Note: the PDK is modified. The flow below ran on ASAP7 with modified .lib files, in which the cells' delays, pin capacitances and power were randomly rescaled. The results are therefore not those of the original ASAP7. The other PDK files (.lef, .gds, wire RC) are unchanged.

`src/rtl/memory_arbiter.sv`:
```
// Round-robin arbiter sharing one memory port between the CPU and the IOP.
// Each winning request is latched, optionally stretched by WAIT_STATES cycles and acknowledged for one cycle.
module memory_arbiter #(
    parameter int unsigned WAIT_STATES = 0
) (
    input  logic         clock,
    input  logic         reset,
    input  logic         cpu_req,
    input  logic         cpu_write,
    input  logic [15:31] cpu_address,
    input  logic [0:31]  cpu_data_in,
    output logic         cpu_ack,
    output logic [0:31]  cpu_data_out,
    input  logic         iop_req,
    input  logic         iop_write,
    input  logic [15:31] iop_address,
    input  logic [0:31]  iop_data_in,
    output logic         iop_ack,
    output logic [0:31]  iop_data_out,
    output logic [15:31] mem_address,
    output logic         mem_write_en,
    output logic [0:31]  mem_data_out,
    input  logic [0:31]  mem_data_in,
    output logic         owner
);

    localparam int unsigned CNT_W = 4;
    localparam logic [CNT_W-1:0] WAIT_INIT = CNT_W'(WAIT_STATES);
    localparam logic PORT_CPU = 1'b0;
    localparam logic PORT_IOP = 1'b1;

    typedef enum logic {IDLE, ACCESS} state_t;

    state_t             state_q, state_d;
    logic [CNT_W-1:0]   cnt_q, cnt_d;
    logic               last_q, last_d;
    logic               owner_q, owner_d;
    logic               wr_q, wr_d;
    logic [15:31]       mem_address_q, mem_address_d;
    logic [0:31]        mem_data_q, mem_data_d;
    logic               cpu_ack_q, cpu_ack_d;
    logic               iop_ack_q, iop_ack_d;
    logic [0:31]        cpu_data_q, cpu_data_d;
    logic [0:31]        iop_data_q, iop_data_d;

    logic cpu_elig, iop_elig, grant, grant_port;

    // A port whose ack is high is being served and does not compete.
    assign cpu_elig = cpu_req & ~cpu_ack_q;
    assign iop_elig = iop_req & ~iop_ack_q;

    always_comb begin
        state_d       = state_q;
        cnt_d         = cnt_q;
        last_d        = last_q;
        owner_d       = owner_q;
        wr_d          = wr_q;
        mem_address_d = mem_address_q;
        mem_data_d    = mem_data_q;
        cpu_ack_d     = 1'b0;
        iop_ack_d     = 1'b0;
        cpu_data_d    = cpu_data_q;
        iop_data_d    = iop_data_q;
        grant         = 1'b0;
        grant_port    = owner_q;

        case (state_q)
            IDLE: begin
                if (cpu_elig || iop_elig) begin
                    grant      = 1'b1;
                    grant_port = (cpu_elig && iop_elig) ? ~last_q : iop_elig;
                end
            end
            ACCESS: begin
                if (cnt_q != '0) begin
                    cnt_d = cnt_q - CNT_W'(1);
                end else begin
                    // Completion edge: return data, pulse ack, hand over to the other port if it waits.
                    if (owner_q == PORT_IOP) begin
                        iop_ack_d = 1'b1;
                        if (!wr_q) iop_data_d = mem_data_in;
                    end else begin
                        cpu_ack_d = 1'b1;
                        if (!wr_q) cpu_data_d = mem_data_in;
                    end
                    last_d  = owner_q;
                    state_d = IDLE;
                    if ((owner_q == PORT_IOP) ? cpu_elig : iop_elig) begin
                        grant      = 1'b1;
                        grant_port = ~owner_q;
                    end
                end
            end
            default: state_d = IDLE;
        endcase

        if (grant) begin
            state_d       = ACCESS;
            owner_d       = grant_port;
            cnt_d         = WAIT_INIT;
            wr_d          = grant_port ? iop_write   : cpu_write;
            mem_address_d = grant_port ? iop_address : cpu_address;
            mem_data_d    = grant_port ? iop_data_in : cpu_data_in;
        end
    end

    always_ff @(posedge clock or negedge reset) begin
        if (!reset) begin
            state_q       <= IDLE;
            cnt_q         <= '0;
            last_q        <= PORT_IOP;
            owner_q       <= PORT_CPU;
            wr_q          <= 1'b0;
            mem_address_q <= '0;
            mem_data_q    <= '0;
            cpu_ack_q     <= 1'b0;
            iop_ack_q     <= 1'b0;
            cpu_data_q    <= '0;
            iop_data_q    <= '0;
        end else begin
            state_q       <= state_d;
            cnt_q         <= cnt_d;
            last_q        <= last_d;
            owner_q       <= owner_d;
            wr_q          <= wr_d;
            mem_address_q <= mem_address_d;
            mem_data_q    <= mem_data_d;
            cpu_ack_q     <= cpu_ack_d;
            iop_ack_q     <= iop_ack_d;
            cpu_data_q    <= cpu_data_d;
            iop_data_q    <= iop_data_d;
        end
    end

    // Decoded from flops only, so it drops as soon as reset clears the state.
    assign mem_write_en = (state_q == ACCESS) && (cnt_q == '0) && wr_q;

    assign cpu_ack      = cpu_ack_q;
    assign iop_ack      = iop_ack_q;
    assign cpu_data_out = cpu_data_q;
    assign iop_data_out = iop_data_q;
    assign mem_address  = mem_address_q;
    assign mem_data_out = mem_data_q;
    assign owner        = owner_q;

endmodule

```
`config.mk`:
```
export PLATFORM = asap7
export DESIGN_NAME = memory_arbiter
export DESIGN_NICKNAME = d
export VERILOG_FILES = /design/src/rtl/memory_arbiter.sv
export SDC_FILE = /design/constraint.sdc
export NUM_CORES = 1
export LEC_CHECK = 0
export BUFFER_PORTS_ARGS = -buffer_cell BUFx2_ASAP7_75t_R
export CORE_AREA = 1.5 1.5 16.9 17.1
export CORNER = TC
export DETAILED_ROUTE_END_ITERATION = 10
export DIE_AREA = 0 0 18.4 18.6
export GPL_ROUTABILITY_DRIVEN = 0
export PLACE_DENSITY = 0.75
export SYNTH_ARGS = -nofsm -noshare
export SYNTH_HDL_FRONTEND = slang
export SYNTH_SLANG_ARGS = --single-unit
export TC_NLDM_LIB_FILES = /design/modified/asap7sc7p5t_AO_RVT_TT_nldm_211120.lib /design/modified/asap7sc7p5t_INVBUF_RVT_TT_nldm_220122.lib /design/modified/asap7sc7p5t_OA_RVT_TT_nldm_211120.lib /design/modified/asap7sc7p5t_SIMPLE_RVT_TT_nldm_211120.lib /design/modified/asap7sc7p5t_SEQ_RVT_TT_nldm_220123.lib
```
`constraint.sdc`:
```
# times in ps, capacitances in fF
create_clock -name clock -period 350 [get_ports clock]
set_clock_uncertainty 5 [all_clocks]
set_input_delay 35 -clock clock [delete_from_list [all_inputs] [get_ports clock]]
set_output_delay 35 -clock clock [all_outputs]
set_load 0.5 [all_outputs]
```
`asap7_excerpts/config.mk`:
```
# From asap7/config.mk (excerpt)
# A value set with ?= is a default, which the design's own settings replace.
export DONT_USE_CELLS          = *x1p*_ASAP7* *xp*_ASAP7*
export DONT_USE_CELLS          += SDF* ICG*
export IO_PLACER_H             ?= M4
export IO_PLACER_V             ?= M5
export PLACE_DENSITY ?= 0.60
export MIN_ROUTING_LAYER       ?= M2
export MIN_CLK_ROUTING_LAYER   ?= M4
export MAX_ROUTING_LAYER       ?= M7
```
`asap7_excerpts/tech.lef`:
```
# From asap7/lef/asap7_tech_1x_201209.lef (excerpt)
LAYER M1
  TYPE ROUTING ;
  DIRECTION VERTICAL ;
  PITCH 0.036 ;
  WIDTH 0.018 ;
END M1
LAYER M2
  TYPE ROUTING ;
  DIRECTION HORIZONTAL ;
  WIDTH 0.018 ;
  PITCH 0.045 0.036 ;
END M2
LAYER M3
  TYPE ROUTING ;
  DIRECTION VERTICAL ;
  PITCH 0.036 ;
  WIDTH 0.018 ;
END M3
LAYER M4
  TYPE ROUTING ;
  DIRECTION HORIZONTAL ;
  PITCH 0.048 ;
  WIDTH 0.024 ;
END M4
LAYER M5
  TYPE ROUTING ;
  DIRECTION VERTICAL ;
  PITCH 0.048 ;
  WIDTH 0.024 ;
END M5
LAYER M6
  TYPE ROUTING ;
  DIRECTION HORIZONTAL ;
  PITCH 0.064 ;
  WIDTH 0.032 ;
END M6
LAYER M7
  TYPE ROUTING ;
  DIRECTION VERTICAL ;
  PITCH 0.064 ;
  WIDTH 0.032 ;
  TYPE ROUTING ;
  DIRECTION VERTICAL ;
END M7
# From asap7/lef/asap7sc7p5t_28_R_1x_220121a.lef (excerpt)
SITE asap7sc7p5t
  CLASS CORE ;
  SIZE 0.054 BY 0.270 ;
END asap7sc7p5t
```
`asap7_excerpts/setRC.tcl`:
```
# From asap7/setRC.tcl (excerpt)
# kohm/um and fF/um, for estimates until the routed wires are extracted.
set_layer_rc -layer M2 -resistance 4.62311E-02 -capacitance 1.84542E-01
set_layer_rc -layer M3 -resistance 3.63251E-02 -capacitance 1.53955E-01
set_layer_rc -layer M4 -resistance 2.03083E-02 -capacitance 1.89434E-01
set_layer_rc -layer M5 -resistance 1.93005E-02 -capacitance 1.71593E-01
set_layer_rc -layer M6 -resistance 1.18619E-02 -capacitance 1.76146E-01
set_layer_rc -layer M7 -resistance 1.25311E-02 -capacitance 1.47030E-01
set_wire_rc -signal -resistance 3.23151E-02 -capacitance 1.73323E-01
set_wire_rc -clock -resistance 5.13971E-02 -capacitance 1.44549E-01
```
`asap7_excerpts/modified/cells.lib`:
```
/* Modified .lib (not the original ASAP7 values) */
/* Excerpt of the modified library that the flow read. Cells: for some kinds of gate, the type with
   the most instances after synthesis of run 1. It also covers part of the worst setup path after
   layout of run 1. Delay tables are given for some arcs of that path, cut to the rows and columns
   near its slews and loads. Where several tables fit an arc's edges, the slowest sets its delay;
   tables that set no delay on this path are left out. Further tables are examples, with their first
   few index points only. All files have the units and conditions of the first. Everything else is
   left out. */
/* /design/modified/asap7sc7p5t_AO_RVT_TT_nldm_211120.lib (modified) */
library (asap7sc7p5t_AO_RVT_TT_nldm_211120) {
  delay_model : table_lookup;
  capacitive_load_unit (1,ff);
  leakage_power_unit : "1pW";
  time_unit : "1ps";
  voltage_unit : "1V";
  input_threshold_pct_fall : 50;
  input_threshold_pct_rise : 50;
  nom_voltage : 0.7;
  output_threshold_pct_fall : 50;
  output_threshold_pct_rise : 50;
  slew_lower_threshold_pct_fall : 10;
  slew_lower_threshold_pct_rise : 10;
  slew_upper_threshold_pct_fall : 90;
  slew_upper_threshold_pct_rise : 90;
  lu_table_template (delay_template_7x7_x1) {
    variable_1 : input_net_transition;
    variable_2 : total_output_net_capacitance;
  }
  cell (AO21x2_ASAP7_75t_R) {
    area : 0.10206;
    leakage_power () {
      value : 198.989;
    }
    pin (Y) {
      direction : output;
      function : "(A1 * A2) + (B)";
    }
    pin (A1) {
      direction : input;
      capacitance : 0.500705;
    }
    pin (A2) {
      direction : input;
      capacitance : 0.51462;
    }
    pin (B) {
      direction : input;
      capacitance : 0.515201;
    }
  }
  cell (AO22x2_ASAP7_75t_R) {
    area : 0.1458;
    pin (Y) {
      direction : output;
      function : "(A1 * A2) + (B1 * B2)";
      timing () {
        related_pin : "B1";
        timing_sense : positive_unate;
        timing_type : combinational;
        when : "(!A1 * A2 * B2)";
        cell_fall (delay_template_7x7_x1) {
          index_1 ("10, 20");
          index_2 ("2.88, 5.76, 11.52");
          values ( \
            "45.1273, 53.4892, 68.2351", \
            "49.4208, 57.8435, 72.5728" \
          );
        }
      }
    }
    pin (A1) {
      direction : input;
      capacitance : 0.459175;
    }
    pin (A2) {
      direction : input;
      capacitance : 0.50281;
    }
    pin (B1) {
      direction : input;
      capacitance : 0.491498;
    }
    pin (B2) {
      direction : input;
      capacitance : 0.526402;
    }
  }
}
/* /design/modified/asap7sc7p5t_INVBUF_RVT_TT_nldm_220122.lib (modified) */
library (asap7sc7p5t_INVBUF_RVT_TT_nldm_211120) {
  lu_table_template (delay_template_7x7_x1) {
    variable_1 : input_net_transition;
    variable_2 : total_output_net_capacitance;
  }
  cell (BUFx12f_ASAP7_75t_R) {
    area : 0.26244;
    pin (Y) {
      direction : output;
      function : "A";
      timing () {
        related_pin : "A";
        timing_sense : positive_unate;
        timing_type : combinational;
        cell_fall (delay_template_7x7_x1) {
          index_1 ("10, 20");
          index_2 ("23.04, 46.08, 92.16");
          values ( \
            "30.8011, 39.605, 56.343", \
            "35.167, 43.976, 60.7008" \
          );
        }
      }
    }
    pin (A) {
      direction : input;
      capacitance : 3.04574;
    }
  }
  cell (BUFx2_ASAP7_75t_R) {
    area : 0.0729;
    leakage_power () {
      value : 76.3986;
    }
    pin (Y) {
      direction : output;
      function : "A";
    }
    pin (A) {
      direction : input;
      capacitance : 0.694563;
    }
  }
  cell (INVx1_ASAP7_75t_R) {
    area : 0.04374;
    leakage_power () {
      value : 32.23;
    }
    pin (Y) {
      direction : output;
      function : "!A";
      timing () {
        related_pin : "A";
        timing_sense : negative_unate;
        timing_type : combinational;
        cell_rise (delay_template_7x7_x1) {
          index_1 ("5, 10, 20");
          index_2 ("0.72, 1.44");
          values ( \
            "7.87415, 11.219", \
            "9.91727, 13.2421", \
            "13.2162, 17.4062" \
          );
        }
      }
    }
    pin (A) {
      direction : input;
      capacitance : 0.551736;
    }
  }
}
/* /design/modified/asap7sc7p5t_OA_RVT_TT_nldm_211120.lib (modified) */
library (asap7sc7p5t_OA_RVT_TT_nldm_211120) {
  lu_table_template (delay_template_7x7_x1) {
    variable_1 : input_net_transition;
    variable_2 : total_output_net_capacitance;
  }
  power_lut_template (power_template_7x7_x1) {
    variable_1 : input_transition_time;
    variable_2 : total_output_net_capacitance;
  }
  cell (OA211x2_ASAP7_75t_R) {
    area : 0.11664;
    leakage_power () {
      value : 109.328;
    }
    pin (Y) {
      direction : output;
      function : "(A1 * B * C) + (A2 * B * C)";
      timing () {
        related_pin : "B";
        timing_sense : positive_unate;
        timing_type : combinational;
        when : "(A1 * A2 * C)";
        cell_fall (delay_template_7x7_x1) {
          index_1 ("10, 20, 40");
          index_2 ("1.44, 2.88");
          values ( \
            "35.362, 39.243", \
            "38.5304, 42.3926", \
            "45.8187, 49.6299" \
          );
        }
      }
      internal_power () {
        related_pin : "C";
        when : "(!A1 * A2 * B)";
        rise_power (power_template_7x7_x1) {
          index_1 ("5, 10, 20");
          index_2 ("1.44, 2.88, 5.76");
          values ( \
            "0.178802, 0.184675, 0.192179", \
            "0.176929, 0.182935, 0.190954", \
            "0.175595, 0.18114, 0.188677" \
          );
        }
      }
    }
    pin (A1) {
      direction : input;
      capacitance : 0.488092;
    }
    pin (A2) {
      direction : input;
      capacitance : 0.516908;
    }
    pin (B) {
      direction : input;
      capacitance : 0.393812;
    }
    pin (C) {
      direction : input;
      capacitance : 0.404454;
    }
  }
}
/* /design/modified/asap7sc7p5t_SIMPLE_RVT_TT_nldm_211120.lib (modified) */
library (asap7sc7p5t_SIMPLE_RVT_TT_nldm_211120) {
  lu_table_template (delay_template_7x7_x1) {
    variable_1 : input_net_transition;
    variable_2 : total_output_net_capacitance;
  }
  power_lut_template (power_template_7x7_x1) {
    variable_1 : input_transition_time;
    variable_2 : total_output_net_capacitance;
  }
  cell (AND2x2_ASAP7_75t_R) {
    area : 0.08748;
    leakage_power () {
      value : 86.8759;
    }
    pin (Y) {
      direction : output;
      function : "(A * B)";
      timing () {
        related_pin : "A";
        timing_sense : positive_unate;
        timing_type : combinational;
        cell_rise (delay_template_7x7_x1) {
          index_1 ("5, 10");
          index_2 ("1.44, 2.88, 5.76");
          values ( \
            "28.4513, 33.6977, 42.8128", \
            "30.2248, 35.4554, 44.6056" \
          );
        }
      }
    }
    pin (A) {
      direction : input;
      capacitance : 0.550992;
    }
    pin (B) {
      direction : input;
      capacitance : 0.600007;
    }
  }
  cell (NAND2x1_ASAP7_75t_R) {
    area : 0.08748;
    leakage_power () {
      value : 74.8131;
    }
    pin (Y) {
      direction : output;
      function : "(!A) + (!B)";
      timing () {
        related_pin : "B";
        timing_sense : negative_unate;
        timing_type : combinational;
        cell_fall (delay_template_7x7_x1) {
          index_1 ("20, 40, 80");
          index_2 ("0.72, 1.44, 2.88, 5.76");
          values ( \
            "9.90933, 12.7155, 17.2133, 25.206", \
            "12.5166, 16.3922, 22.4721, 31.7721", \
            "15.5017, 20.7463, 29.1198, 41.7596" \
          );
        }
      }
      internal_power () {
        related_pin : "B";
        rise_power (power_template_7x7_x1) {
          index_1 ("5, 10");
          index_2 ("0.72, 1.44");
          values ( \
            "0.283087, 0.294348", \
            "0.27195, 0.280773" \
          );
        }
      }
    }
    pin (A) {
      direction : input;
      capacitance : 1.109;
    }
    pin (B) {
      direction : input;
      capacitance : 1.10917;
    }
  }
  cell (NOR2x1_ASAP7_75t_R) {
    area : 0.08748;
    leakage_power () {
      value : 45.9552;
    }
    pin (Y) {
      direction : output;
      function : "(!A * !B)";
      timing () {
        related_pin : "A";
        timing_sense : negative_unate;
        timing_type : combinational;
        cell_rise (delay_template_7x7_x1) {
          index_1 ("5, 10");
          index_2 ("0.72, 1.44, 2.88");
          values ( \
            "8.07165, 10.5117, 15.3186", \
            "9.37932, 11.8386, 16.6705" \
          );
        }
      }
    }
    pin (A) {
      direction : input;
      capacitance : 1.14155;
    }
    pin (B) {
      direction : input;
      capacitance : 1.15959;
    }
  }
  cell (OR4x1_ASAP7_75t_R) {
    area : 0.10206;
    pin (Y) {
      direction : output;
      function : "(A) + (B) + (C) + (D)";
      timing () {
        related_pin : "B";
        timing_sense : positive_unate;
        timing_type : combinational;
        cell_fall (delay_template_7x7_x1) {
          index_1 ("20, 40");
          index_2 ("0.72, 1.44");
          values ( \
            "33.4073, 37.0277", \
            "37.5374, 41.1457" \
          );
        }
      }
    }
    pin (A) {
      direction : input;
      capacitance : 0.625984;
    }
    pin (B) {
      direction : input;
      capacitance : 0.579448;
    }
    pin (C) {
      direction : input;
      capacitance : 0.575166;
    }
    pin (D) {
      direction : input;
      capacitance : 0.595594;
    }
  }
  cell (OR5x1_ASAP7_75t_R) {
    area : 0.11664;
    leakage_power () {
      value : 59.9212;
    }
    pin (Y) {
      direction : output;
      function : "(A) + (B) + (C) + (D) + (E)";
      timing () {
        related_pin : "B";
        timing_sense : positive_unate;
        timing_type : combinational;
        cell_fall (delay_template_7x7_x1) {
          index_1 ("80, 160");
          index_2 ("0.72, 1.44");
          values ( \
            "49.4707, 53.6352", \
            "59.7194, 64.0388" \
          );
        }
      }
    }
    pin (A) {
      direction : input;
      capacitance : 0.542494;
    }
    pin (B) {
      direction : input;
      capacitance : 0.49315;
    }
    pin (C) {
      direction : input;
      capacitance : 0.491406;
    }
    pin (D) {
      direction : input;
      capacitance : 0.492068;
    }
    pin (E) {
      direction : input;
      capacitance : 0.531241;
    }
  }
  cell (TIEHIx1_ASAP7_75t_R) {
    area : 0.04374;
    leakage_power () {
      value : 0.455953;
    }
    pin (H) {
      direction : output;
      function : "1";
    }
  }
  cell (XNOR2x2_ASAP7_75t_R) {
    area : 0.16038;
    leakage_power () {
      value : 215.249;
    }
    pin (Y) {
      direction : output;
      function : "(A * B) + (!A * !B)";
      timing () {
        related_pin : "A";
        timing_sense : positive_unate;
        timing_type : combinational;
        when : "B";
        cell_rise (delay_template_7x7_x1) {
          index_1 ("5, 10");
          index_2 ("1.44, 2.88, 5.76");
          values ( \
            "23.4613, 27.4207, 34.2203", \
            "24.6983, 28.6572, 35.4582" \
          );
        }
      }
    }
    pin (A) {
      direction : input;
      capacitance : 1.19637;
    }
    pin (B) {
      direction : input;
      capacitance : 1.15663;
    }
  }
}
/* /design/modified/asap7sc7p5t_SEQ_RVT_TT_nldm_220123.lib (modified) */
library (asap7sc7p5t_SEQ_RVT_TT_nldm_220123) {
  lu_table_template (delay_template_7x7) {
    variable_1 : input_net_transition;
    variable_2 : total_output_net_capacitance;
  }
  power_lut_template (passive_power_template_7x1) {
    variable_1 : input_transition_time;
  }
  cell (DFFASRHQNx1_ASAP7_75t_R) {
    area : 0.37908;
    leakage_power () {
      value : 167.362;
    }
    pin (QN) {
      direction : output;
      function : "IQN";
      timing () {
        related_pin : "CLK";
        timing_sense : non_unate;
        timing_type : rising_edge;
        cell_rise (delay_template_7x7) {
          index_1 ("20, 40");
          index_2 ("2.88, 5.76, 11.52");
          values ( \
            "63.7854, 76.6193, 98.7314", \
            "68.8579, 81.6953, 103.785" \
          );
        }
      }
    }
    pin (CLK) {
      direction : input;
      capacitance : 0.592511;
      internal_power () {
        when : "(!D * !RESETN * !SETN * !QN)";
        rise_power (passive_power_template_7x1) {
          index_1 ("5, 10");
          values ( \
            "0.421882, 0.417291" \
          );
        }
      }
    }
    pin (D) {
      direction : input;
      capacitance : 0.718949;
    }
    pin (RESETN) {
      direction : input;
      capacitance : 0.946931;
    }
    pin (SETN) {
      direction : input;
      capacitance : 1.3817;
    }
    ff (IQN,IQNN) {
      clear : "!SETN";
      clocked_on : "CLK";
      next_state : "!D";
      preset : "!RESETN";
    }
  }
}
```
(results with the modified .lib)
# Word level (Yosys, flattened, before mapping)
# Cells that the tools add are included.
# word_totals
output_inout_bits	117
ff_bits	123
elab_cells	58
inputBits	136
# classes
n_bitwise	9
n_mux	25
reduce_logical	12
add_sub_neg	1
# ops
cell	count
2-to-1 mux 32 bit	1
2-to-1 mux 1 bit	18
2-to-1 mux 17 bit	1
2-to-1 mux 4 bit	3
AND reduction 4 bit	2
inverter 1 bit	7
zero test 4 bit	1
case mux 1 bit (2 select lines)	2
AND reduction 2 bit	2
nonzero test 2 bit	2
nonzero test 4 bit	1
subtractor 4 x 1 -> 4 bit (second input constant)	1
logical AND 1 bit	3
AND 1 bit	2
logical OR 1 bit	1

# Depth between registers and ports, before layout
# Gate-level depths: netlist of run 1.
# logic_depth
depth_word	8
mapped_depth	7
mapped_depth_nobuf	5

# Worst setup path before layout of run 1
# OpenSTA, ideal clock, no wires.
# synth_timing
path_kind	register to register
startpoint	register state_q
endpoint	register wr_q
period_less_slack_ps	353.0
path_buffers	2
path_slack_ps	-3.0
stages_incl_launch_ff	8
arrival_time_ps	329.8
path_cell_list	DFFASRHQNx1 INVx1 AO21x1 AO22x1 BUFx2 BUFx2 NAND2x1 OA211x2
# synth_between
elab_chain_len	3
word_cells_on_any_way	4
# synth_rtl
element	line	rtl
from (decl)	34	state_t state_q, state_d;
from (signal assigned)	121	state_q <= state_d;
inverter 1 bit	-	
case mux 1 bit (2 select lines)	67	case (state_q)
2-to-1 mux 1 bit	101	wr_d = grant_port ? iop_write : cpu_write;
to (signal assigned)	125	wr_q <= wr_d;
to (decl)	38	logic wr_q, wr_d;
# Several ways; a longest one is shown, not always the timed one.
# A chain may end at the register's enable or synchronous reset.

# Final worst setup path of run 1
# layout_timing
startpoint	register cnt_q[1]
endpoint	register mem_data_q, in the netlist mem_data_out[23]
# layout_between
elab_chain_len	4
word_cells_on_any_way	6
# layout_rtl
element	line	rtl
from (decl)	35	logic [CNT_W-1:0] cnt_q, cnt_d;
from (signal assigned)	122	cnt_q <= cnt_d;
nonzero test 4 bit (*)	75	if (cnt_q != '0) begin
2-to-1 mux 1 bit	75	
case mux 1 bit (2 select lines)	67	
2-to-1 mux 32 bit	103	mem_data_d = grant_port ? iop_data_in : cpu_data_in;
to (signal assigned)	127	mem_data_q <= mem_data_d;
to (decl)	40	logic [0:31] mem_data_q, mem_data_d;
# Mark *: on every way between the ends. The rest lies on a longest branch, timed or not.

# Cells and area after synthesis of run 1, for the excerpt's cell types
# synth_cell_usage
cell_type	count	area_um2
DFFASRHQNx1	123	46.627
INVx1	123	5.380
NAND2x1	88	7.698
OA211x2	51	5.949
OR5x1	50	5.832
BUFx2	44	3.208
NOR2x1	35	3.062
AO21x2	29	2.960
BUFx12f	4	1.050
AND2x2	3	0.262
XNOR2x2	1	0.160
OR4x1	1	0.102
TIEHIx1	1	0.044
types not in the excerpt (15)	108	10.439
all cells	661	92.773

# Slew, load and delay along the final worst setup path of run 1
# Loads are pin plus wire capacitance. Wire resistance can move a delay away from a plain table lookup.
# layout_launch
path_kind	register to register
launch_clk_at_ps	118.9
# layout_path_arcs
cell_type	arc	edges	input_wire_delay_ps	input_slew_ps	load_fF	cell_delay_ps	t_out_ps
DFFASRHQNx1	CLK->QN	rise->rise	0.0	21.9	4.27	70.3	189.2
NAND2x1	B->Y	rise->fall	0.3	48.0	2.09	20.1	209.6
OR4x1	B->Y	fall->fall	0.2	24.6	0.66	34.0	243.9
AO22x2	B1->Y	fall->fall	0.1	12.1	3.86	48.8	292.7
BUFx3	A->Y	fall->fall	0.3	29.3	3.10	34.5	327.6
BUFx12f	A->Y	fall->fall	0.2	15.6	37.36	28.9	356.7
OR5x1	B->Y	fall->fall	23.8	81.7	0.59	48.9	429.4
OA211x2	B->Y	fall->fall	0.0	14.2	0.80	35.0	464.4
# layout_capture
arrival_time_ps	464.5
required_ps	455.8
path_slack_ps	-8.7

(results with the modified .lib)
==> impl_results.md, run 1 <==
* Outcome: finished, violations left
* Failing checks: setup timing
* Global route overflow at 0
* Critical R2R Launch: cnt_q[1]$_DFFE_PN0P_
* Nets at 1515
* Simple-Gate Fraction of Synth Area at 0.242
* Largest net degree at the start of global routing at 69
* Final hold vios at 0
* Total Power at 3.80 mW
* DRT Wirelength at 3.10 mm
* DP Worst Slack at -0.682 ps
* Syn. warnings at 1
* Pwr dens at 24900 nW/um^2
* Core ar. at 236 sq um
* Unique masters post-synth at 28
* Post-synthesis xor/xnor area fraction at 0.00173
* FF+latch count, synth at 123
* WL per Instance at 2.06 microns
* Initial Util at 0.393
* Drt pass-1 iters at 4
* FF-to-FF path depth at 7
* GRT Overall Usage at 0.0976
* Die area at 342 sq um
* Worst Max-Slew Pin Slew at 122 ps
* Relative slew slack at 0.618
* Hold Crit Class: in -> reg
* Clock latency on the worst-skew pair at 119 ps
* Residual DRC count at 0
* Share of cells above drive strength 1 at 0.601
* Sink Count at 123
* Diodes inserted at 0
* Primary FF master, synth: DFFASRHQNx1
* Critical path endpoint category: flip-flop
* CTS tree: built
* Hold Path Stages at 5
* CTS clock-pin slew for the worst setup and hold paths at 23 ps
* Max-cap violations at 0
* Most frequent cells after synthesis: DFFASRHQNx1, INVx1, NAND2x1
* Area contributors post-synth: DFFASRHQNx1, NAND2x1, OA211x2, OR5x1, INVx1
* Final period utilization at 1.02
* Pleak at 72.5 nW
* # rows at 57
* Mapped Avg Cell Area at 0.140 sq um
* Num CTS Buffers at 17
* Setup TNS at -219 ps
* Async set-reset flop share out of synthesis at 1.00
* Fmax at 2790 MHz
* DP HPWL at 1.83 mm
* PortBufs at 252
* Number of global-route vias before repair at 8124
* Max Root-Sink Buffers at 2
* Crit path launch type: flip-flop
* Hold Path Origin: cpu_address[31]
* Largest family of logic cells by synthesized area: simple AND/OR/NAND/NOR gates
* Flop-to-flop setup slack at -9 ps
* Sequential area share after synthesis at 0.503
* Area leader, netlist: DFFASRHQNx1
* # H-tree levels at 4
* Arrival @ worst endpoint at 464 ps
* Adder-cell share of the synthesized area at 0
* Critical path buffer and inverter count at 2
* Largest stage delay, worst path at 70 ps
* Post-synthesis compound-gate area fraction at 0.145
* Chip width at 18.4 microns
* Die H at 18.6 microns
* Endpoints failing setup at 43
* Via count at 9545
* Utilization after layout at 0.648
* Fin crit period at 359 ps
* Area grow syn2layout at 64.9%
* Final ANT Viol Nets at 0
* Max VDD drop at 8.97 mV
* R2R Path End: mem_data_out[23]$_DFFE_PN0P_
* Vias per cell at 6.34
* Setup WS post-layout at -8.70 ps
* Worst path top cell family by delay: simple AND/OR/NAND/NOR gates
* Synthesized instance count at 661
* CP required at 456 ps
* First-pass GRT wire length at 4.36 mm
* Total I/O pin count at 253
* Hold EP: mem_address[31]$_DFFE_PN0P_
* Root buffer cell: BUFx4
* Crit path max fanout at 42
* Slowest CP cell: DFFASRHQNx1
* RSZ-0062 raised after global routing: true
* Mapped Area at 92.8 sq um
* Max Slew Vio Count at 0
* Sequence of cells on the critical path: NAND2x1 > OR4x1 > AO22x2 > BUFx3 > BUFx12f > OR5x1 > OA211x2
* Yosys top cell area share at 0.503
* Initial DRC Count at 320
* Crit path kind: reg -> reg
## cell families (layout without fill, tap and decap cells)
family	count (synthesis)	count (layout)
buf+inv	175	784
simple gates	236	236
flops	123	123
xor+xnor	1	1
compound gates	125	125
other cells	1	123
## final cells by class
class | instances | area (sq um)
multi-input cells | 362 | 36.1
inverters | 123 | 5.39
clock buffers | 23 | 5.00
repair buffers | 629 | 49.3
flip-flops and latches | 123 | 46.6
tie cells | 123 | 5.38
clock inverters | 9 | 1.76
well taps | 114 | 3.32
fillers | 1031 | 83.1
## tightest hold or removal path, cell delays in order
cell and delay, ps:
BUFx2 18, BUFx2 21, BUFx2 20, OR5x1 14
OA211x2 21
## repair_timing
item                       4_1_cts  5_1_grt
pin swaps                        2        2
setup buffers                    4        5
gates cloned                     1        3
hold buffers                   234       98
setup endpoints to repair       38       71
hold endpoints to repair       162       49
## how the worst max path moves through the flow
stage / from / end / slack, ps / cells past startpoint
final: cnt_q[1]$_DFFE_PN0P_ / mem_data_out[23]$_DFFE_PN0P_ / -9 / 7
after global routing: cnt_q[0]$_DFFE_PN0P_ / mem_address[21]$_DFFE_PN0P_ / -15 / 7
after CTS: cnt_q[1]$_DFFE_PN0P_ / mem_address[25]$_DFFE_PN0P_ / -2 / 7
after detailed placement: cnt_q[1]$_DFFE_PN0P_ / mem_address[24]$_DFFE_PN0P_ / -0.7 / 6
after global placement: state_q$_DFF_PN0_ / mem_address[22]$_DFFE_PN0P_ / 5 / 6
after floorplan: cnt_q[1]$_DFFE_PN0P_ / cpu_data_out[10]$_DFFE_PN0P_ / 8 / 6
## registers in the layout, indices dropped and copies added, names as in the netlist
signal        cells
cnt_q             4
mem_data_out     32
cpu_ack           1
iop_data_out     32
owner             1
last_q            1
state_q           1
mem_address      17
iop_ack           1
cpu_data_out     32
wr_q              1
## stage by stage
| stage | hold WS (ps) | cells | instance area, sq um |
|---|---|---|---|
| after floorplan | 5.73 | 783 | 98.2 |
| after detailed placement | 54.6 | 1129 | 119 |
| final | 6.25 | 1506 | 153 |
| after global placement | 54.3 | 1129 | 119 |
| after global routing | 0.947 | 1506 | 153 |
| after CTS | -40.3 | 1400 | 144 |
## power breakdown
group | switching [mW] | total (mW) | internal [mW]
Clock | 0.231 | 0.650 | 0.419
Sequential | 0.160 | 1.29 | 1.13
Combinational | 0.736 | 1.86 | 1.13
Total | 1.13 | 3.80 | 2.67
## routing by layer
| layer | global-route usage | up-vias | wire (microns) |
|---|---|---|---|
| M1 | - | 3472 | - |
| M2 | 0.222 | 4978 | 996 |
| M3 | 0.177 | 963 | 1440 |
| M4 | 0.0612 | 130 | 560 |
| M5 | 0.0228 | 2 | 105 |
| M6 | 0 | 0 | 0 |
| M7 | 0 | - | 0 |
## placed cells by master (no fill, tap or decap), types with 2 or more instances in the layout
cell type     instances
AND2x2                3
AND4x2                2
AO21x1                6
AO21x2               29
AOI21x1               3
BUFx10               18
BUFx12f               4
BUFx16f               6
BUFx2               581
BUFx3                20
BUFx4f                3
BUFx6f               14
BUFx8                 3
CKINVDCx5p33          3
DFFASRHQNx1         123
INVx1               122
INVx5                 4
NAND2x1              88
NOR2x1               35
OA211x2              51
OA21x2               35
OR2x2                50
OR5x1                50
TIEHIx1             123
No activity file was read; power rests on OpenSTA's default activity.
==> run 2, diff against run 1 <==
Settings changed: PLACE_DENSITY 0.75 to not set, PLACE_DENSITY_LB_ADDON set to 0.1.
Clock period 350 ps to 300 ps, I/O delays scaled along.
(results with the modified .lib)
==> impl_results.md, run 2 (synthesized netlist as in run 1, its figures left out) <==
* Final hold vios at 0
* Global route overflow at 0
* Endpoints failing setup at 117
* Total I/O pin count at 253
* CTS tree: built
* Worst Max-Slew Pin Slew at 252 ps
* Arrival @ worst endpoint at 474 ps
* First-pass GRT wire length at 4.20 mm
* GRT Overall Usage at 0.0943
* Initial DRC Count at 167
* Largest net degree at the start of global routing at 37
* Register area at 46.6 sq um
* Hold Crit Class: in -> reg
* Critical path endpoint category: flip-flop
* Drt pass-1 iters at 4
* # rows at 57
* CP required at 406 ps
* Wl on M2 at 1.01 mm
* Max VDD drop at 8.81 mV
* Core ar. at 236 sq um
* Clock latency on the worst-skew pair at 122 ps
* Nets at 1627
* Share of cells above drive strength 1 at 0.632
* Fin crit period at 367 ps
* Relative slew slack at 0.214
* Sink Count at 123
* Initial Util at 0.393
* Residual DRC count at 0
* M4 WL post-DR at 401 microns
* Number of global-route vias before repair at 8296
* Die area at 342 sq um
* Outcome: finished, violations left
* Routed M3 length at 1.55 mm
* DP HPWL at 1.77 mm
* Die H at 18.6 microns
* CTS clock-pin slew for the worst setup and hold paths at 23 ps
* Diodes inserted at 0
* Finished Cell Area at 163 sq um
* Final period utilization at 1.22
* # H-tree levels at 4
* Crit path kind: reg -> reg
* Chip width at 18.4 microns
* Final ANT Viol Nets at 0
* RSZ-0062 raised after global routing: true
* Fill count at 1127
* Most frequent cells in the layout: BUFx2, DFFASRHQNx1, TIEHIx1
* Setup WS post-layout at -67.4 ps
* Pleak at 79.7 nW
* Crit path max fanout at 8
* Failing checks: setup timing
* Root buffer cell: BUFx4
* Footprint of the multi-input gates at 36.2 sq um
* Max Root-Sink Buffers at 2
* Pwr dens at 28000 nW/um^2
* WL per Instance at 1.95 microns
* Dpl cell area at 120 sq um
* Fmax at 2720 MHz
* PortBufs at 252
* Via count at 9759
* Crit path launch type: flip-flop
* Most common cell after layout, fill and taps aside: BUFx2
* Num CTS Buffers at 17
* Max Slew Vio Count at 0
* Total Power at 4.58 mW
* Vias per cell at 6.03
* Max-cap violations at 0
* DRT Wirelength at 3.16 mm
* Hold Slack at 1.37 ps
* Area grow syn2layout at 76.1%
## run 2: cell types whose count changed in the layout (fill, tap and decap cells not counted), sizes merged
cell,previous run,this run
BUF,652,762
INV,128,130
## run 2: report_power, final
part | switching [mW] | total (mW) | internal (mW)
sequential | 0.180 | 1.50 | 1.32
combinational | 0.887 | 2.35 | 1.46
clock | 0.274 | 0.737 | 0.463
## run 2: worst paths after layout
kind | endpoint | cells after the start | startpoint | slack (ps)
max | mem_data_out[30]$_DFFE_PN0P_ | 7 | cnt_q[2]$_DFFE_PN0P_ | -67
min | mem_data_out[9]$_DFFE_PN0P_ | 5 | iop_data_in[9] | 1
max reg2reg | mem_data_out[30]$_DFFE_PN0P_ | 7 | cnt_q[2]$_DFFE_PN0P_ | -67
min reg2reg | last_q$_DFFE_PN1P_ | 1 | last_q$_DFFE_PN1P_ | 58
max in group asynchronous | last_q$_DFFE_PN1P_ | 5 | reset | 114
min in group asynchronous | mem_data_out[10]$_DFFE_PN0P_ | 5 | reset | 11
## run 2: repair_timing
| action | 4_1_cts | 5_1_grt |
|---|---|---|
| hold endpoints to repair | 186 | 55 |
| setup buffers | 9 | 4 |
| hold buffers | 239 | 183 |
| setup endpoints to repair | 109 | 113 |
| gates resized for setup | 36 | 22 |
| pin swaps | 6 | 1 |
| gates cloned | 9 | 8 |
## run 2: through the flow
step | instances | util | TNS, ps | setup WS [ps]
after floorplan | 783 | - | -3147 | -41.6
after global placement | 1135 | 0.509 | -2885 | -39.8
after detailed placement | 1135 | 0.509 | -2975 | -41.7
after CTS | 1423 | 0.627 | -3912 | -60.3
after global routing | 1618 | 0.692 | -6048 | -76.3
final | 1618 | 0.692 | -5008 | -67.4
## run 2: layout make-up
cell class | instances | area share
clock buffers | 21 | 0.0285
clock inverters | 11 | 0.0115
inverters | 123 | 0.0333
multi-input cells | 362 | 0.222
flip-flops and latches | 123 | 0.285
well taps | 114 | 0.0203
tie cells | 123 | 0.0329
repair buffers | 741 | 0.367
## run 2: worst max-delay path, cell delays in order (launching register included)
cell and delay [ps]:
DFFASRHQNx1 69, AND3x4 59, AO21x2 43, AOI21x1 45
NOR3x1 32, BUFx3 38, BUFx6f 31, OA211x2 32
## run 2: routing by layer
metal | part of all wire | vias up | global-route usage
M6 | 0 | 4 | 0
M5 | 0.057 | 6 | 0.0399
M7 | 0.0022 | - | 0
M3 | 0.49 | 759 | 0.181
M1 | - | 3696 | -
M4 | 0.13 | 170 | 0.0442
M2 | 0.32 | 5124 | 0.200
==> run 3, diff against run 2 <==
Settings changed: REMOVE_ABC_BUFFERS set to 1.
(results with the modified .lib)
==> impl_results.md, run 3 (synthesized netlist as in run 1, its figures left out) <==
* Fill count at 1189
* Fin crit period at 353 ps
* Slowest CP cell: DFFASRHQNx1
* Hold Crit Class: in -> reg
* Most frequent cells in the layout: BUFx2, DFFASRHQNx1, TIEHIx1
* Num CTS Buffers at 17
* Chip width at 18.4 microns
* Pleak at 79.1 nW
* GRT Overall Usage at 0.0942
* # rows at 57
* Vias per cell at 6.09
* Placed Cells at 1137
* Largest stage delay, worst path at 67 ps
* Initial DRC Count at 190
* Initial Util at 0.393
* Share of cells above drive strength 1 at 0.632
* DRT Wirelength at 3.07 mm
* Sink Count at 123
* Final ANT Viol Nets at 0
* Arrival @ worst endpoint at 460 ps
* Critical R2R Launch: owner$_DFFE_PN0P_
* Max Root-Sink Buffers at 2
* Sequence of cells on the critical path: AOI21x1 > OR4x1 > AO22x2 > BUFx6f > BUFx10 > OR5x1 > OA211x2
* PortBufs at 252
* # H-tree levels at 4
* Crit path from: owner$_DFFE_PN0P_
* Diodes inserted at 0
* Hold Path Stages at 5
* Max VDD drop at 9.08 mV
* Total I/O pin count at 253
* Via count at 9857
* CP required at 407 ps
* Max-cap violations at 0
* First-pass GRT wire length at 4.23 mm
* Utilization after layout at 0.687
* Relative slew slack at 0.257
* Endpoints failing setup at 86
* Clock latency on the worst-skew pair at 120 ps
* Pwr dens at 27300 nW/um^2
* M4 WL post-DR at 401 microns
* Fmax at 2830 MHz
* Routed M3 length at 1.46 mm
* Worst Max-Slew Pin Slew at 238 ps
* Die area at 342 sq um
* Number of global-route vias before repair at 8329
* Final period utilization at 1.18
* Area grow syn2layout at 74.8%
* Crit path max fanout at 16
* CTS clock-pin slew for the worst setup and hold paths at 22 ps
* Final hold vios at 0
* CTS tree: built
* Outcome: finished, violations left
* RSZ-0062 raised after global routing: true
* Max Slew Vio Count at 0
* WL per Instance at 1.90 microns
* Hold Path Origin: cpu_address[26]
* Residual DRC count at 0
* Global route overflow at 0
* Core ar. at 236 sq um
* Nets at 1627
* DP HPWL at 1.82 mm
* Final Non-Filler Cells at 1618
* Largest net degree at the start of global routing at 35
* Root buffer cell: BUFx4
* Die H at 18.6 microns
* Wl on M2 at 1.08 mm
* Setup WS post-layout at -53.4 ps
* Failing checks: setup timing
* Drt pass-1 iters at 4
* Most common cell after layout, fill and taps aside: BUFx2
* FF-to-FF path depth at 7
* Crit path launch type: flip-flop
* Crit path kind: reg -> reg
* Critical path endpoint category: flip-flop
[run 3: final cells by class]
| cell class | instances | area, sq um | area share |
|---|---|---|---|
| multi-input combinational | 363 | 36.5 | 0.225 |
| inverter | 123 | 5.42 | 0.0334 |
| tie | 123 | 5.38 | 0.0332 |
| timing repair buffer | 740 | 58.6 | 0.361 |
| clock inverter | 10 | 1.40 | 0.00863 |
| clock buffer | 22 | 4.97 | 0.0307 |
| tap | 114 | 3.32 | 0.0205 |
| sequential | 123 | 46.6 | 0.288 |
[run 3: worst paths after layout]
path	end	slack [ps]
max	mem_data_out[10]$_DFFE_PN0P_	-53
min	mem_address[26]$_DFFE_PN0P_	3
max reg2reg	mem_data_out[10]$_DFFE_PN0P_	-53
min reg2reg	last_q$_DFFE_PN1P_	56
max in group asynchronous	last_q$_DFFE_PN1P_	112
min in group asynchronous	mem_data_out[5]$_DFFE_PN0P_	14
[run 3: where the power goes]
group          internal, mW  total (mW)  switching [mW]
registers              1.32        1.50           0.182
clock network         0.489       0.761           0.272
logic                  1.33        2.17           0.844
[run 3: what timing repair did]
item	4_1_cts	5_1_grt
hold endpoints to repair	197	50
endpoints found under the setup margin	88	103
gates cloned	7	6
hold buffers	239	186
setup buffers	8	3
pin swaps	4	8
gates resized for setup	27	16
[run 3: per-layer routing]
layer | vias to the layer above | global-route usage | share of wire
M1 | 3697 | - | -
M2 | 5194 | 0.204 | 0.35
M3 | 833 | 0.188 | 0.48
M4 | 131 | 0.0426 | 0.13
M5 | 2 | 0.0281 | 0.041
M6 | 0 | 0 | 0
M7 | - | 0 | 0
[run 3: stage by stage]
step | worst slack, ps | total power [mW] | TNS (ps) | instance area [sq um] | hold WS (ps)
2_1_floorplan | -694 | 2.35 | -44758 | 93.5 | 0.732
3_3_place_gp | -49.6 | 3.34 | -3386 | 120 | 56.3
3_5_place_dp | -48.5 | 3.35 | -3521 | 120 | 55.7
4_1_cts | -47.0 | 4.30 | -3681 | 147 | -45.4
5_1_grt | -60.5 | 4.56 | -4651 | 162 | 0.377
6_report | -53.4 | 4.43 | -3965 | 162 | 3.06
[run 3: critical path, delay by kind of cell (launching register included)]
| kind | cells | cell delay (ps) |
|---|---|---|
| flops | 1 | 67 |
| compound gates | 3 | 107 |
| buf+inv | 2 | 84 |
| simple gates | 2 | 77 |
